==> src/rtl/ttl_74x148_irq_encoder_pkg.sv <==
// Shared definitions for the clocked TTL models.
//   state_t  : two-state grant FSM encoding (IDLE/HOLD)
//   penc_t   : result of a priority encode (valid flag + index)
//   prio_enc : index of the highest set bit of a vector up to MAX_W bits
package ttl_74x148_irq_encoder_pkg;

    localparam int MAX_W   = 256;
    localparam int MAX_IDX = 8;

    typedef enum logic {
        IDLE = 1'b0,
        HOLD = 1'b1
    } state_t;

    typedef struct packed {
        logic               valid;
        logic [MAX_IDX-1:0] idx;
    } penc_t;

    // Scans upward, so the last (highest) set bit wins.
    function automatic penc_t prio_enc(input logic [MAX_W-1:0] v);
        penc_t r;
        r = '0;
        for (int i = 0; i < MAX_W; i++) begin
            if (v[i]) begin
                r.valid = 1'b1;
                r.idx   = MAX_IDX'(i);
            end
        end
        return r;
    endfunction

endpackage

==> src/rtl/ttl_74x148_irq_encoder_if.sv <==
// Request/grant bus of the 74x148-style interrupt encoder.
//   EI_n : active-low enable in (sync)      I_n  : active-low requests (async)
//   ACK  : grant acknowledge (sync)         A_n  : active-low held code
//   GS_n : low while a code is held         EO_n : low when enabled and idle
// master = request source / consumer side, slave = encoder.
interface ttl_74x148_irq_encoder_if #(
    parameter int WIDTH = 8
);
    localparam int CODE_WIDTH = $clog2(WIDTH);

    logic                  EI_n;
    logic [WIDTH-1:0]      I_n;
    logic                  ACK;
    logic [CODE_WIDTH-1:0] A_n;
    logic                  GS_n;
    logic                  EO_n;

    modport master (
        output EI_n, I_n, ACK,
        input  A_n, GS_n, EO_n
    );

    modport slave (
        input  EI_n, I_n, ACK,
        output A_n, GS_n, EO_n
    );
endinterface

==> src/rtl/ttl_74x148_irq_encoder_sync2_bank.sv <==
// ttl_sync2_bank: WIDTH-bit two-flop synchronizer.
//   i_clk   : clock            i_rst_n : async active-low reset (to all ones)
//   i_d     : async inputs     o_q     : synchronized outputs
// Resets high so active-low TTL lines read as idle after reset.
module ttl_sync2_bank #(
    parameter int WIDTH = 8
) (
    input  logic             i_clk,
    input  logic             i_rst_n,
    input  logic [WIDTH-1:0] i_d,
    output logic [WIDTH-1:0] o_q
);
    logic [WIDTH-1:0] r_s1;
    logic [WIDTH-1:0] r_s2;

    always_ff @(posedge i_clk or negedge i_rst_n) begin
        if (!i_rst_n) begin
            r_s1 <= '1;
            r_s2 <= '1;
        end else begin
            r_s1 <= i_d;
            r_s2 <= r_s1;
        end
    end

    assign o_q = r_s2;
endmodule

==> src/rtl/ttl_74x148_irq_encoder.sv <==
// Clocked 74x148-style priority interrupt encoder.
//   CLK   : clock               RST_n : async active-low reset
//   irq   : slave side of the request/grant bus (EI_n, I_n, ACK in;
//           A_n, GS_n, EO_n out)
// Falling edges on I_n latch pending bits; the highest pending index is
// granted on A_n/GS_n and held until ACK (or dropped on EI_n=1).
module ttl_74x148_irq_encoder
    import ttl_74x148_irq_encoder_pkg::*;
#(
    parameter int WIDTH = 8
) (
    input  logic                        CLK,
    input  logic                        RST_n,
    ttl_74x148_irq_encoder_if.slave     irq
);
    localparam int CODE_WIDTH = $clog2(WIDTH);

    logic [WIDTH-1:0]      w_sync;
    logic [WIDTH-1:0]      r_hist;
    logic [WIDTH-1:0]      r_pend;
    logic [WIDTH-1:0]      w_pend_nxt;
    logic [WIDTH-1:0]      w_fall;
    logic [WIDTH-1:0]      w_clr;
    logic [MAX_W-1:0]      w_pend_ext;
    penc_t                 w_enc;
    state_t                r_state;
    state_t                w_state_nxt;
    logic [CODE_WIDTH-1:0] r_code;
    logic [CODE_WIDTH-1:0] w_code_nxt;
    logic                  w_ack_take;
    logic [CODE_WIDTH-1:0] r_a_n;
    logic                  r_gs_n;
    logic                  r_eo_n;

    ttl_sync2_bank #(.WIDTH(WIDTH)) u_sync (
        .i_clk   (CLK),
        .i_rst_n (RST_n),
        .i_d     (irq.I_n),
        .o_q     (w_sync)
    );

    assign w_fall = r_hist & ~w_sync;

    always_comb begin
        w_pend_ext             = '0;
        w_pend_ext[WIDTH-1:0]  = r_pend;
    end

    assign w_enc = prio_enc(w_pend_ext);

    // EI_n=1 beats ACK, so an aborted grant keeps its pending bit.
    assign w_ack_take = (r_state == HOLD) && irq.ACK && !irq.EI_n;
    assign w_clr      = w_ack_take ? (WIDTH'(1) << r_code) : '0;
    // A new edge in the same cycle as its clear wins.
    assign w_pend_nxt = (r_pend & ~w_clr) | w_fall;

    always_comb begin
        w_state_nxt = r_state;
        w_code_nxt  = r_code;
        case (r_state)
            IDLE: begin
                if (!irq.EI_n && w_enc.valid) begin
                    w_state_nxt = HOLD;
                    w_code_nxt  = CODE_WIDTH'(w_enc.idx);
                end
            end
            HOLD: begin
                if (irq.EI_n || irq.ACK) w_state_nxt = IDLE;
            end
            default: w_state_nxt = IDLE;
        endcase
    end

    // Outputs are registered from next-state so they line up with the FSM.
    // Leaving HOLD always passes through IDLE, giving one GS_n-high cycle.
    always_ff @(posedge CLK or negedge RST_n) begin
        if (!RST_n) begin
            r_hist  <= '1;
            r_pend  <= '0;
            r_state <= IDLE;
            r_code  <= '0;
            r_a_n   <= '1;
            r_gs_n  <= 1'b1;
            r_eo_n  <= 1'b1;
        end else begin
            r_hist  <= w_sync;
            r_pend  <= w_pend_nxt;
            r_state <= w_state_nxt;
            r_code  <= w_code_nxt;
            r_a_n   <= (w_state_nxt == HOLD) ? ~w_code_nxt : '1;
            r_gs_n  <= (w_state_nxt != HOLD);
            r_eo_n  <= !(!irq.EI_n && (w_pend_nxt == '0) && (w_state_nxt == IDLE));
        end
    end

    assign irq.A_n  = r_a_n;
    assign irq.GS_n = r_gs_n;
    assign irq.EO_n = r_eo_n;
endmodule

==> src/flat_wrapper.sv <==
// flat-port wrapper written by rule: the top's interface ports become plain ports
module ttl_74x148_irq_encoder_flat import ttl_74x148_irq_encoder_pkg::*;
#(
    parameter int WIDTH = 8
)
  (CLK, RST_n, irq_EI_n, irq_I_n, irq_ACK, irq_A_n, irq_GS_n, irq_EO_n);
  ttl_74x148_irq_encoder_if #(.WIDTH(WIDTH)) irq_i ();
  input  logic CLK;
  input  logic RST_n;
  input wire logic [$bits(irq_i.EI_n)-1:0] irq_EI_n;
  input wire logic [$bits(irq_i.I_n)-1:0] irq_I_n;
  input wire logic [$bits(irq_i.ACK)-1:0] irq_ACK;
  output wire logic [$bits(irq_i.A_n)-1:0] irq_A_n;
  output wire logic [$bits(irq_i.GS_n)-1:0] irq_GS_n;
  output wire logic [$bits(irq_i.EO_n)-1:0] irq_EO_n;
  assign irq_i.EI_n = irq_EI_n;
  assign irq_i.I_n = irq_I_n;
  assign irq_i.ACK = irq_ACK;
  assign irq_A_n = irq_i.A_n;
  assign irq_GS_n = irq_i.GS_n;
  assign irq_EO_n = irq_i.EO_n;
  ttl_74x148_irq_encoder #(.WIDTH(WIDTH)) u_core (.CLK(CLK), .RST_n(RST_n), .irq(irq_i));
endmodule
==> config.mk <==
export PLATFORM = ihp-sg13g2
export DESIGN_NAME = ttl_74x148_irq_encoder_flat
export DESIGN_NICKNAME = d
export VERILOG_FILES = /design/src/rtl/ttl_74x148_irq_encoder_pkg.sv /design/src/rtl/ttl_74x148_irq_encoder_if.sv /design/src/rtl/ttl_74x148_irq_encoder_sync2_bank.sv /design/src/rtl/ttl_74x148_irq_encoder.sv /design/src/flat_wrapper.sv
export SDC_FILE = /design/constraint.sdc
export NUM_CORES = 1
export LEC_CHECK = 0
export ABC_AREA = 0
export BUFFER_PORTS_ARGS = -buffer_cell sg13g2_buf_4
export CORE_MARGIN = 24
export CORE_UTILIZATION = 55
export CTS_BUF_LIST = sg13g2_buf_16
export CTS_CLUSTER_SIZE = 4
export DETAILED_ROUTE_END_ITERATION = 10
export PLACE_DENSITY = 0.79
export SYNTH_ARGS = -nofsm -noshare
export SYNTH_HDL_FRONTEND = slang
export SYNTH_SLANG_ARGS = --single-unit
==> constraint.sdc <==
create_clock -name CLK -period 1.55 [get_ports CLK]
set_input_delay 0.0775 -clock CLK [delete_from_list [all_inputs] [get_ports CLK]]
set_output_delay 0.0775 -clock CLK [all_outputs]
set_load 0.1 [all_outputs]
# Word-level counts from Yosys, hierarchy flattened
# Cells that the tools add are included.
[classes] addsub=0 multipliers=0 div=0 order_cmp=0 eq_ne=0 shift=1 muxes=15 bitwise=8 n_reduce_logical=9
[op_table] cell="$mux 9" count=8
[op_table] cell="$and 8x8->8" count=2
[op_table] cell="$not 8->8" count=2
[op_table] cell="$mux 3" count=3
[op_table] cell="$logic_not 8->1" count=1
[op_table] cell="$mux 8" count=1
[op_table] cell="$or 8x8->8" count=1
[op_table] cell="$shl 1x3->8 const A" count=1
[op_table] cell="$logic_and 1x1->1" count=5
[op_table] cell="$not 3->3" count=1
[op_table] cell="$logic_not 1->1" count=2
[op_table] cell="$mux 1" count=2
[op_table] cell="$not 1->1" count=2
[op_table] cell="$pmux 1 s2" count=1
[op_table] cell="$logic_or 1x1->1" count=1
[totals] regBits=41 latch_bits=0 ramBits=0 mem_bits_ro=0 in_bits=12 out_inout_bits=5 wordCells=42 mem_count=0

# Longest topological paths before layout
# Gate-level depths: netlist of run 1.
[logic_depth] word_depth=14 ltp_mapped=5 depth_no_buf=5

# Cells and area by module
# A second synthesis of run 1 with hierarchy kept.
[unflattened] hier_cells=134 hier_area_um2=2797.7
[modules_own_cells] mod="ttl_74x148_irq_encoder" n_inst=1 cells_each=102 area_per_inst_um2=1897.8 seq_area_each_um2=1224.7
[modules_own_cells] mod="ttl_sync2_bank" n_inst=1 cells_each=32 area_per_inst_um2=899.9 seq_area_each_um2=783.8

# Least setup slack after synthesis of run 1
# No wires, ideal clock.
[synth_path] kind="register -> register" start="register u_core.r_pend[3]" end="register u_core.r_eo_n (netlist: u_core.irq.EO_n)" setup_time_ns=0.140 arrival_time_ns=0.845 t_required_ns=1.410 setup_slack_ns=0.565 path_stages_with_launch=6 n_path_buf=0 period_less_slack_ns=0.985 path_cell_list="dfrbpq_1 -> nor4_2 -> or3_1 -> nor2b_2 -> nand4_1 -> nor4_1"
[synth_via] elab_chain_cells=11 word_cells_on_any_way=15 cone_classes="mux (7); bitwise (3); reduce/logical (5)"
[synth_rtl] item="start: declaration" line="ttl_74x148_irq_encoder.sv:20" source="logic [WIDTH-1:0] r_pend;"
[synth_rtl] item="start signal: assignment" line="ttl_74x148_irq_encoder.sv:87" source="r_pend <= w_pend_nxt;"
[synth_rtl] item="$mux 9 (5 in a row)" line="ttl_74x148_irq_encoder_pkg.sv:25" source="if (v[i]) begin"
[synth_rtl] item="$logic_and 1x1->1" line="ttl_74x148_irq_encoder.sv:62" source="if (!irq.EI_n && w_enc.valid) begin"
[synth_rtl] item="$mux 1" line="ttl_74x148_irq_encoder.sv:62"
[synth_rtl] item="$pmux 1 s2" line="ttl_74x148_irq_encoder.sv:60" source="case (r_state)"
[synth_rtl] item="$not 1->1" line="ttl_74x148_irq_encoder.sv:92" source="r_eo_n <= !(!irq.EI_n && (w_pend_nxt == '0) && (w_state_nxt == IDLE));"
[synth_rtl] item="$logic_and 1x1->1 *" line="ttl_74x148_irq_encoder.sv:92"
[synth_rtl] item="$logic_not 1->1 *" line="ttl_74x148_irq_encoder.sv:92"
[synth_rtl] item="end signal: assignment" line="ttl_74x148_irq_encoder.sv:92"
[synth_rtl] item="end: declaration" line="ttl_74x148_irq_encoder.sv:33" source="logic r_eo_n;"
# Every way passes the cells marked *; elsewhere a longest branch is shown, timed or not.

# Final worst setup path of run 1
[layout_path] start="register u_core.r_state" end="register u_core.r_eo_n (netlist: u_core.irq.EO_n)"
[layout_via] elab_chain_cells=10 word_cells_on_any_way=13 cone_classes="mux (2); bitwise (5); reduce/logical (6)"
[layout_rtl] item="start: declaration" line="ttl_74x148_irq_encoder.sv:26" source="state_t r_state;"
[layout_rtl] item="start signal: assignment" line="ttl_74x148_irq_encoder.sv:88" source="r_state <= w_state_nxt;"
[layout_rtl] item="$logic_and 1x1->1 (2 in a row)" line="ttl_74x148_irq_encoder.sv:52" source="assign w_ack_take = (r_state == HOLD) && irq.ACK && !irq.EI_n;"
[layout_rtl] item="$mux 8" line="ttl_74x148_irq_encoder.sv:53" source="assign w_clr = w_ack_take ? (WIDTH'(1) << r_code) : '0;"
[layout_rtl] item="$not 8->8" line="ttl_74x148_irq_encoder.sv:55" source="assign w_pend_nxt = (r_pend & ~w_clr) | w_fall;"
[layout_rtl] item="$and 8x8->8" line="ttl_74x148_irq_encoder.sv:55"
[layout_rtl] item="$or 8x8->8" line="ttl_74x148_irq_encoder.sv:55"
[layout_rtl] item="$logic_not 8->1" line="ttl_74x148_irq_encoder.sv:92"
[layout_rtl] item="$logic_and 1x1->1" line="ttl_74x148_irq_encoder.sv:92"
[layout_rtl] item="$logic_and 1x1->1 *" line="ttl_74x148_irq_encoder.sv:92"
[layout_rtl] item="$logic_not 1->1 *" line="ttl_74x148_irq_encoder.sv:92"
# Marked as above.

==> results.yml, run 1 <==
detailed_routing:
  dr_wl_metal4_um: 210
  drt-vias-per-instance: 6.14
  drc: 0
  metal2Wirelength_mm: 2.31
  per_cell_routed_wire_length_um: 25.7
  count_of_nets_left_with_antenna_violations_after_detail_routing: 0
  drt-pass1-iter-count: 4
  totalWireLength_mm: 4.24
  metal3WireLength_mm: 1.72
  detailroute.via_count: 1013
  detailedRoute.firstIterationViolations: 76
global_routing:
  grt.busiest_layer: "Metal2"
  first_global_vias: 1050
  first_pass_grt_wire_length_mm: 6.79
  globalRoutemetal4Util: 0.00367
  groute.layer.metal3.usage: 0.0648
  grt_max_degree: 9
  grt_overflow: 0
  gr-usage-all-layers: 0.0466
  grt.metal2_usage: 0.126
  antenna_found_initial: 0
worst_setup_path:
  worst_path_dominant_cell_family: "simple AND/OR/NAND/NOR gates"
  crit_path_frequent_cell: "nand4_1"
  timing.critical_path.from_type: "register"
  timing.critical_path.required_ns: 1.57
  timing_worst_setup_path_type: "reg -> reg"
  largest_incremental_delay_on_the_critical_path_ns: 0.22
  worst-path-max-fanout: 7
  critical_path_buf_inv_count: 0
  setup.worst_path.end_class: "register"
  timing.critical_path.arrival_ns: 1.23
  crit_chain: "nor2b_2, nand4_1, a21oi_1, nand4_1, nor4_1"
  cpMaxStageDelayCell: "dfrbpq_1"
power:
  cellLeakagePower_nw: 95.7
  power.density_nw_per_um2: 862
  netSwitchingFraction: 0.184
  pwr-share-comb: 0.089
  switching_power_mw: 0.547
  vdd.ir_drop.worst_v: 0.0120
  share_seq_of_total_power: 0.514
  internal-power_mw: 2.43
  power.clock.fraction: 0.398
clock_network:
  cts-root-to-sink-buffers: 2
  clock_tree.root_cell: "buf_16"
  cts.hold.buffers_added: 0
  cts_resized: 0
  cts_sink_count: 41
  tritoncts: "built"
  clkLatencyLatePin_ns: 0.16
  cts.repair_timing.setup_buffer_count: 0
  cts_buffer_count: 9
  clock_slew_at_the_register_clock_pins_of_the_worst_setup_and_hold_paths_ns: 0.02
  cts.htree.levels: 3
floorplan:
  placeableCoreArea_um2: 4500
  core.rowCount: 17
  dieArea_um2: 14000
  die_width_um: 118
  tap_cells: 0
  pin_count: 17
  die_y_um: 118
  effective_utilization_at_floorplan: 0.604
sta:
  relSlewSlack: 0.901
  period_share: 0.782
  total_negative_slack_for_setup_checks_ns: 0
  clock.fmax_ghz: 0.825
  fin_hold_ws_ns: 0.0370
  worst_pin_slew_ns: 0.249
  drv_slew: 0
  post-route-min-period_ns: 1.21
  unrepaired_setup_endpoints_after_global_routing: "no"
  finalHoldViolCount: 0
  setup_violations: 0
  drv_fanout: 0
  finClkSkew_ns: 0.00336
outcome:
  outcome: "completed"
synth:
  yosys_register_bits: 41
  postSynthCellCount: 125
  synth_area_um2: 2720
  synth_fp_nets: 137
  post-synth-top-area-fraction: 0.739
  synthDominantAreaCellType: "dfrbpq_1"
  sequential_cell_area_fraction_in_the_yosys_report: 0.739
  yosys.cell_types.count: 19
  ys.warnings.count: 1
  avgSynthCellArea_um2: 21.7
  netlist_top_cells_area: "dfrbpq_1 74%, inv_1 4.4%, nand2_1 3.5%"
finish:
  postLayoutCoreUtil: 0.767
  num-fill-cells: 175
  layout_commonest_cell: "dfrbpq_1"
  area_growth_pct: 27.1
  n_antenna_cell: 0
  layout.cells.most_common_list: "41 x dfrbpq_1, 29 x inv_1, 16 x buf_4, 13 x nand2_1, 9 x buf_16"
  final_nets: 172
  final_layout_size_suffix_gt1_frac: 0.176
place:
  gpl.final_weighted_congestion: 0.475
  numPortBuffers: 16
  detailed_place_hpwl_mm: 3.02
worst_hold_path:
  min_path_type: "in -> reg"
job:
  max-cap-violations: 0
-- cells by family after synthesis --
kind of cell,share of synthesized area
AND/OR/NAND/NOR,0.163
flip-flops,0.739
buffers and inverters,0.0441
AO/OA/AOI/OAI,0.0541
-- power by group through the flow --
stage                     Combinational [mW]  Sequential [mW]  Clock [mW]
after CTS                              0.264             1.53        1.20
final                                  0.264             1.53        1.18
after global routing                   0.280             1.54        1.25
after global placement                 0.254             1.53           0
after floorplan                        0.172             1.53           0
after detailed placement               0.260             1.54           0
-- final timing paths --
check                                        end                   from  cells past startpoint  slack, ns
hold reg to reg             u_core.u_sync.o_q[7]  u_core.u_sync.r_s1[7]                      0       0.19
min in group asynchronous  u_core.u_sync.r_s1[4]                  RST_n                      2       0.28
hold / removal             u_core.u_sync.r_s1[4]             irq_I_n[4]                      2       0.04
setup / recovery                 u_core.irq.EO_n         u_core.r_state                      5       0.34
max in group asynchronous         u_core.r_state                  RST_n                      3       0.94
setup reg to reg                 u_core.irq.EO_n         u_core.r_state                      5       0.34
-- cell usage after synthesis (all sizes together) --
library cell / count
nor3: 4
a21o: 1
or3: 1
nor2: 2
dfrbpq: 41
nand3: 2
o21ai: 5
nand2b: 7
a22oi: 1
nor2b: 6
nor4: 4
nand2: 13
a21oi: 7
inv: 22
nand4: 6
a221oi: 1
and2: 2
-- final cells by class --
class,count,area [µm²],area share
clock buffer,9,408,0.118
clock inverter,7,38.1,0.0110
inverter,22,120,0.0347
multi-input combinational,62,590,0.171
sequential,41,2010,0.581
timing repair buffer,24,290,0.0840
-- sequential cells by signal (all words and copies together), names as in the netlist --
signal              flops
u_core.r_hist           8
u_core.r_pend           8
u_core.u_sync.o_q       8
u_core.u_sync.r_s1      8
u_core.irq.A_n          3
u_core.r_code           3
u_core.irq.EO_n         1
u_core.irq.GS_n         1
u_core.r_state          1
-- through the flow --
stage | power [mW] | setup slack, ns | std cells | area [µm²]
after floorplan | 1.70 | 0.565 | 125 | 2720
after global placement | 1.79 | 0.483 | 149 | 3010
after detailed placement | 1.80 | 0.439 | 149 | 3010
after CTS | 2.99 | 0.368 | 165 | 3450
after global routing | 3.06 | 0.239 | 165 | 3450
final | 2.98 | 0.338 | 165 | 3450
-- metal layers --
metal   vias up  part of all wire
Metal4        0             0.050
Metal2      452              0.54
Metal3       37              0.41
Metal1      524                 -
Metal5        -                 0
-- worst reg2reg max path: cells and delay by family, from the launching register on --
| family | cells | stage delay [ns] |
|---|---|---|
| compound gates | 1 | 0.15 |
| simple gates | 4 | 0.71 |
| flops | 1 | 0.22 |
Power figures use the tool's default switching activity.
==> run 2: changes to the inputs <==
- CORE_UTILIZATION: 55 -> 50
- PLACE_DENSITY: 0.79 -> 0.76
- clock period: 1.55 -> 1.1 ns (I/O delays scaled with it)
==> run 2 against run 1 <==
  * The run now ends with setup timing unresolved
  * Critical path depth unchanged
  * Critical path type unchanged
  * Critical endpoint unchanged
  * Global-route usage is 0.69 points lower
  * Power rose by 43%
  * Clock power up 42%
==> results.yml, run 2 (synthesis results as in run 1) <==
detailed_routing:
  drt-pass1-iter-count: 4
  count_of_nets_left_with_antenna_violations_after_detail_routing: 0
  drc: 0
  per_cell_routed_wire_length_um: 23.6
  detailedRoute.firstIterationViolations: 63
  detailroute.via_count: 1056
  totalWireLength_mm: 4.22
  drt-vias-per-instance: 5.90
finish:
  layout.cells.most_common_list: "39 x dfrbpq_1, 28 x inv_1, 21 x buf_1, 16 x buf_4, 12 x nand2_1"
  finalInstanceArea_um2: 3610
  final_layout_size_suffix_gt1_frac: 0.218
  area_growth_pct: 32.7
  layout_commonest_cell: "dfrbpq_1"
  n_antenna_cell: 0
  post_layout_nonfiller_instances: 179
  final_nets: 186
clock_network:
  cts_sink_count: 41
  tritoncts: "built"
  clkLatencyLatePin_ns: 0.16
  clock_tree.root_cell: "buf_16"
  clock_slew_at_the_register_clock_pins_of_the_worst_setup_and_hold_paths_ns: 0.02
  cts-root-to-sink-buffers: 2
  cts.hold.buffers_added: 0
  cts_buffer_count: 9
  cts.htree.levels: 3
sta:
  relSlewSlack: 0.903
  layout_setup_ws_ns: -0.0666
  fin_hold_ws_ns: 0.0148
  finalHoldViolCount: 0
  drv_fanout: 0
  period_share: 1.06
  unrepaired_setup_endpoints_after_global_routing: "yes"
  drv_slew: 0
  finClkSkew_ns: 0.00340
  setup_violations: 5
  clock.fmax_ghz: 0.857
  worst_pin_slew_ns: 0.244
  post-route-min-period_ns: 1.17
floorplan:
  effective_utilization_at_floorplan: 0.544
  placeableCoreArea_um2: 5000
  die_y_um: 122
  dieArea_um2: 14800
  tap_cells: 0
  core.rowCount: 18
  pin_count: 17
  die_width_um: 122
worst_setup_path:
  setup.worst_path.end_class: "register"
  critical_path_buf_inv_count: 0
  timing.critical_path.from_type: "register"
  cpMaxStageDelayCell: "nor4_1"
  worstReg2RegStart: "u_core.r_pend[7]"
  timing_worst_setup_path_type: "reg -> reg"
  timing.critical_path.required_ns: 1.12
  worst-r2r-cell-count: 5
  timing.critical_path.arrival_ns: 1.19
  largest_incremental_delay_on_the_critical_path_ns: 0.26
  worst_path_dominant_cell_family: "simple AND/OR/NAND/NOR gates"
  worst_r2r_endpoint: "u_core.irq.EO_n"
  crit_chain: "nor4_1, nor3_2, nor2b_2, nand4_1, nor4_2"
  worst-path-max-fanout: 5
  rrSetupSlack_ns: -0.07
outcome:
  failed_checks: "setup timing"
  outcome: "complete, but fails checks"
worst_hold_path:
  min_path_cells: 2
  worst_hold_startpoint: "irq_I_n[6]"
  min_path_type: "in -> reg"
  min_delay_worst_endpoint: "u_core.u_sync.r_s1[6]"
power:
  power.density_nw_per_um2: 1180
  cellLeakagePower_nw: 119
  vdd.ir_drop.worst_v: 0.00519
global_routing:
  grt_max_degree: 9
  first_global_vias: 1052
  antenna_found_initial: 0
  grt_overflow: 0
  gr-usage-all-layers: 0.0398
  first_pass_grt_wire_length_mm: 6.23
place:
  dp_cells: 152
  dp_worst_setup_slack_ns: -0.0236
  detailed_place_hpwl_mm: 2.86
  numPortBuffers: 16
  gpl.final_weighted_congestion: 0.465
  cell_area_placed_um2: 3030
job:
  max-cap-violations: 0
[run 2: cell count changes in the layout (fill, tap and decap cells not counted), sizes merged]
cell / delta
buf: +14
[run 2: worst max path at each step]
stage / from / to / cells past startpoint
2_1_floorplan: u_core.r_pend[3] / u_core.irq.EO_n / 5
3_3_place_gp: u_core.r_state / u_core.irq.EO_n / 5
3_5_place_dp: u_core.r_state / u_core.irq.EO_n / 5
4_1_cts: u_core.r_state / u_core.irq.EO_n / 5
5_1_grt: u_core.r_pend[6] / u_core.irq.EO_n / 5
6_report: u_core.r_pend[7] / u_core.irq.EO_n / 5
[run 2: what timing repair did]
item	in CTS	in global routing
resized for setup	0	10
setup buffers	3	8
pin swaps	0	11
hold endpoints to repair	0	0
endpoints found under the setup margin	1	5
[run 2: report_power, final]
part / total, mW / internal [mW] / switching [mW]
Combinational: 0.426 / 0.148 / 0.278
Sequential: 2.16 / 2.10 / 0.0557
Clock: 1.68 / 1.21 / 0.474
[run 2: final cells by class]
class	instances	area (µm²)
clock inverter	7	38.1
clock buffer	9	408
fill	202	1390
timing repair buffer	38	394
multi-input combinational	62	633
sequential	41	2010
inverter	22	122
[run 2: layer usage]
metal	vias to the layer above	global-route usage	part of all wire	routed length (µm)
Metal5	-	0	0	0
Metal2	469	0.0909	0.52	2190
Metal1	552	-	-	-
Metal3	35	0.0692	0.45	1890
Metal4	0	0.00162	0.031	129
[run 2: through the flow]
stage                     utilization  TNS, ns  total power, mW
after floorplan                     -        0             2.39
after global placement          0.606        0             2.53
after detailed placement        0.606  -0.0236             2.54
after CTS                       0.700        0             4.23
after global routing            0.722   -0.502             4.38
final                           0.722   -0.171             4.26
==> run 3: changes to the inputs <==
- CAP_MARGIN: default -> 20
- RECOVER_POWER: default -> 100
==> run 3 against run 2 <==
  * The run still ends with setup timing unresolved
  * Register-to-register slack better by 0.04 ns
  * Wire length down 0.50%
  * Sequential power about the same
  * Setup slack better by 0.038 ns
  * Sequential cell count stayed put
  * Die area unchanged
  * Cell area fell by 1.2%
  * Count of clock-buffer cells in the layout unchanged
==> results.yml, run 3 (synthesis results as in run 1) <==
outcome:
  outcome: "complete, but fails checks"
  failed_checks: "setup timing"
sta:
  post-route-min-period_ns: 1.13
  worst_pin_slew_ns: 0.433
  relSlewSlack: 0.827
  clock.fmax_ghz: 0.886
  drv_slew: 0
  finClkSkew_ns: 0.00336
  finalHoldViolCount: 0
  drv_fanout: 0
  setup_violations: 2
  layout_setup_ws_ns: -0.0281
  unrepaired_setup_endpoints_after_global_routing: "yes"
  fin_hold_ws_ns: 0.120
  period_share: 1.03
worst_setup_path:
  largest_incremental_delay_on_the_critical_path_ns: 0.24
  worst-path-max-fanout: 5
  timing.critical_path.arrival_ns: 1.15
  crit_chain: "nor4_1, nor3_2, nor2b_2, nand4_1, nor4_2"
  setup.worst_path.end_class: "register"
  cpMaxStageDelayCell: "nor4_1"
  timing.critical_path.from_type: "register"
  timing_worst_setup_path_type: "reg -> reg"
  timing.critical_path.required_ns: 1.12
floorplan:
  core.rowCount: 18
  die_y_um: 122
  placeableCoreArea_um2: 5000
  tap_cells: 0
  die_width_um: 122
  effective_utilization_at_floorplan: 0.544
  pin_count: 17
  dieArea_um2: 14800
job:
  max-cap-violations: 0
clock_network:
  cts.hold.buffers_added: 0
  clock_tree.root_cell: "buf_16"
  cts_sink_count: 41
  clock_slew_at_the_register_clock_pins_of_the_worst_setup_and_hold_paths_ns: 0.02
  cts_buffer_count: 9
  cts-root-to-sink-buffers: 2
  clkLatencyLatePin_ns: 0.16
  tritoncts: "built"
  cts.htree.levels: 3
finish:
  num-fill-cells: 204
  area_growth_pct: 31.1
  postLayoutCoreUtil: 0.713
  n_antenna_cell: 0
  final_nets: 186
  register_area_um2: 2010
  multi_input_gate_area_um2: 633
  final_layout_size_suffix_gt1_frac: 0.140
  post_layout_nonfiller_instances: 179
  layout.cells.most_common_list: "39 x dfrbpq_1, 28 x inv_1, 27 x buf_1, 12 x nand2_1, 9 x buf_16"
  layout_commonest_cell: "dfrbpq_1"
detailed_routing:
  drc: 0
  metal2Wirelength_mm: 2.17
  route.top_layer_used: "Metal5"
  totalWireLength_mm: 4.20
  count_of_nets_left_with_antenna_violations_after_detail_routing: 0
  drt-vias-per-instance: 5.98
  metal3WireLength_mm: 1.86
  drt-pass1-iter-count: 4
  detailroute.via_count: 1071
  detailedRoute.firstIterationViolations: 82
  per_cell_routed_wire_length_um: 23.4
  dr_wl_metal4_um: 148
power:
  power.clock.fraction: 0.397
  pwr-share-comb: 0.093
  switching_power_mw: 0.806
  cellLeakagePower_nw: 120
  power.density_nw_per_um2: 1190
  vdd.ir_drop.worst_v: 0.00489
  internal-power_mw: 3.43
  share_seq_of_total_power: 0.510
  netSwitchingFraction: 0.190
worst_hold_path:
  min_path_type: "in -> reg"
place:
  dp_cells: 152
  gpl.final_weighted_congestion: 0.465
  detailed_place_hpwl_mm: 2.86
  numPortBuffers: 16
global_routing:
  antenna_found_initial: 0
  grt_overflow: 0
  gr-usage-all-layers: 0.0398
  grt_max_degree: 9
  first_global_vias: 1052
  first_pass_grt_wire_length_mm: 6.23
==> run 3: cell types whose count changed in the layout (fill, tap and decap cells not counted) <==
cell | before | now
buf_4 | 16 | 2
dlygate4sd2_1 | 0 | 8
buf_1 | 21 | 27
==> run 3: critical path: cells and delay by family (launching register included) <==
family	cells	cell delay, ns
simple gates	5	0.79
flops	1	0.21
==> run 3: worst paths after layout <==
| path | startpoint | to | slack, ns | depth (start not counted) |
|---|---|---|---|---|
| worst min-delay path | irq_I_n[6] | u_core.u_sync.r_s1[6] | 0.12 | 2 |
| worst max-delay path | u_core.r_pend[7] | u_core.irq.EO_n | -0.03 | 5 |
| min in group asynchronous | RST_n | u_core.r_pend[4] | 0.19 | 1 |
| max in group asynchronous | RST_n | u_core.u_sync.r_s1[0] | 0.55 | 3 |
| worst min register to register | u_core.u_sync.r_s1[2] | u_core.u_sync.o_q[2] | 0.19 | 0 |
| worst max register to register | u_core.r_pend[7] | u_core.irq.EO_n | -0.03 | 5 |
==> run 3: stage by stage <==
stage / instance area (µm²) / setup TNS (ns) / worst slack, ns / power [mW]
after floorplan: 2720 / 0 / 0.115 / 2.39
after global placement: 3030 / 0 / 0.0356 / 2.53
after detailed placement: 3030 / -0.0236 / -0.0236 / 2.54
after CTS: 3500 / 0 / 0.000858 / 4.23
after global routing: 3560 / -0.502 / -0.122 / 4.35
final: 3560 / -0.0469 / -0.0281 / 4.23
==> run 3: power by group through the flow <==
stage / clock network [mW] / logic [mW] / registers, mW
2_1_floorplan: 0 / 0.242 / 2.15
3_3_place_gp: 0 / 0.370 / 2.16
3_5_place_dp: 0 / 0.380 / 2.16
4_1_cts: 1.70 / 0.387 / 2.15
5_1_grt: 1.76 / 0.423 / 2.17
6_report: 1.68 / 0.394 / 2.16
==> run 3: layer usage <==
metal | GRT usage | up-vias
Metal4 | 0.00162 | 5
Metal1 | - | 552
Metal2 | 0.0909 | 468
Metal3 | 0.0692 | 46
Metal5 | 0 | -
==> run 3: timing repair <==
item,4_1_cts,5_1_grt
setup buffers,3,8
resized for setup,0,10
pin swaps,0,11
endpoints found under the hold margin,0,0
setup endpoints to repair,1,5
==> run 3: area by class of cell <==
type,instances,area share
multi-input combinational,62,0.178
timing repair buffer,38,0.0983
sequential,41,0.565
clock inverter,7,0.0107
inverter,22,0.0341
clock buffer,9,0.115
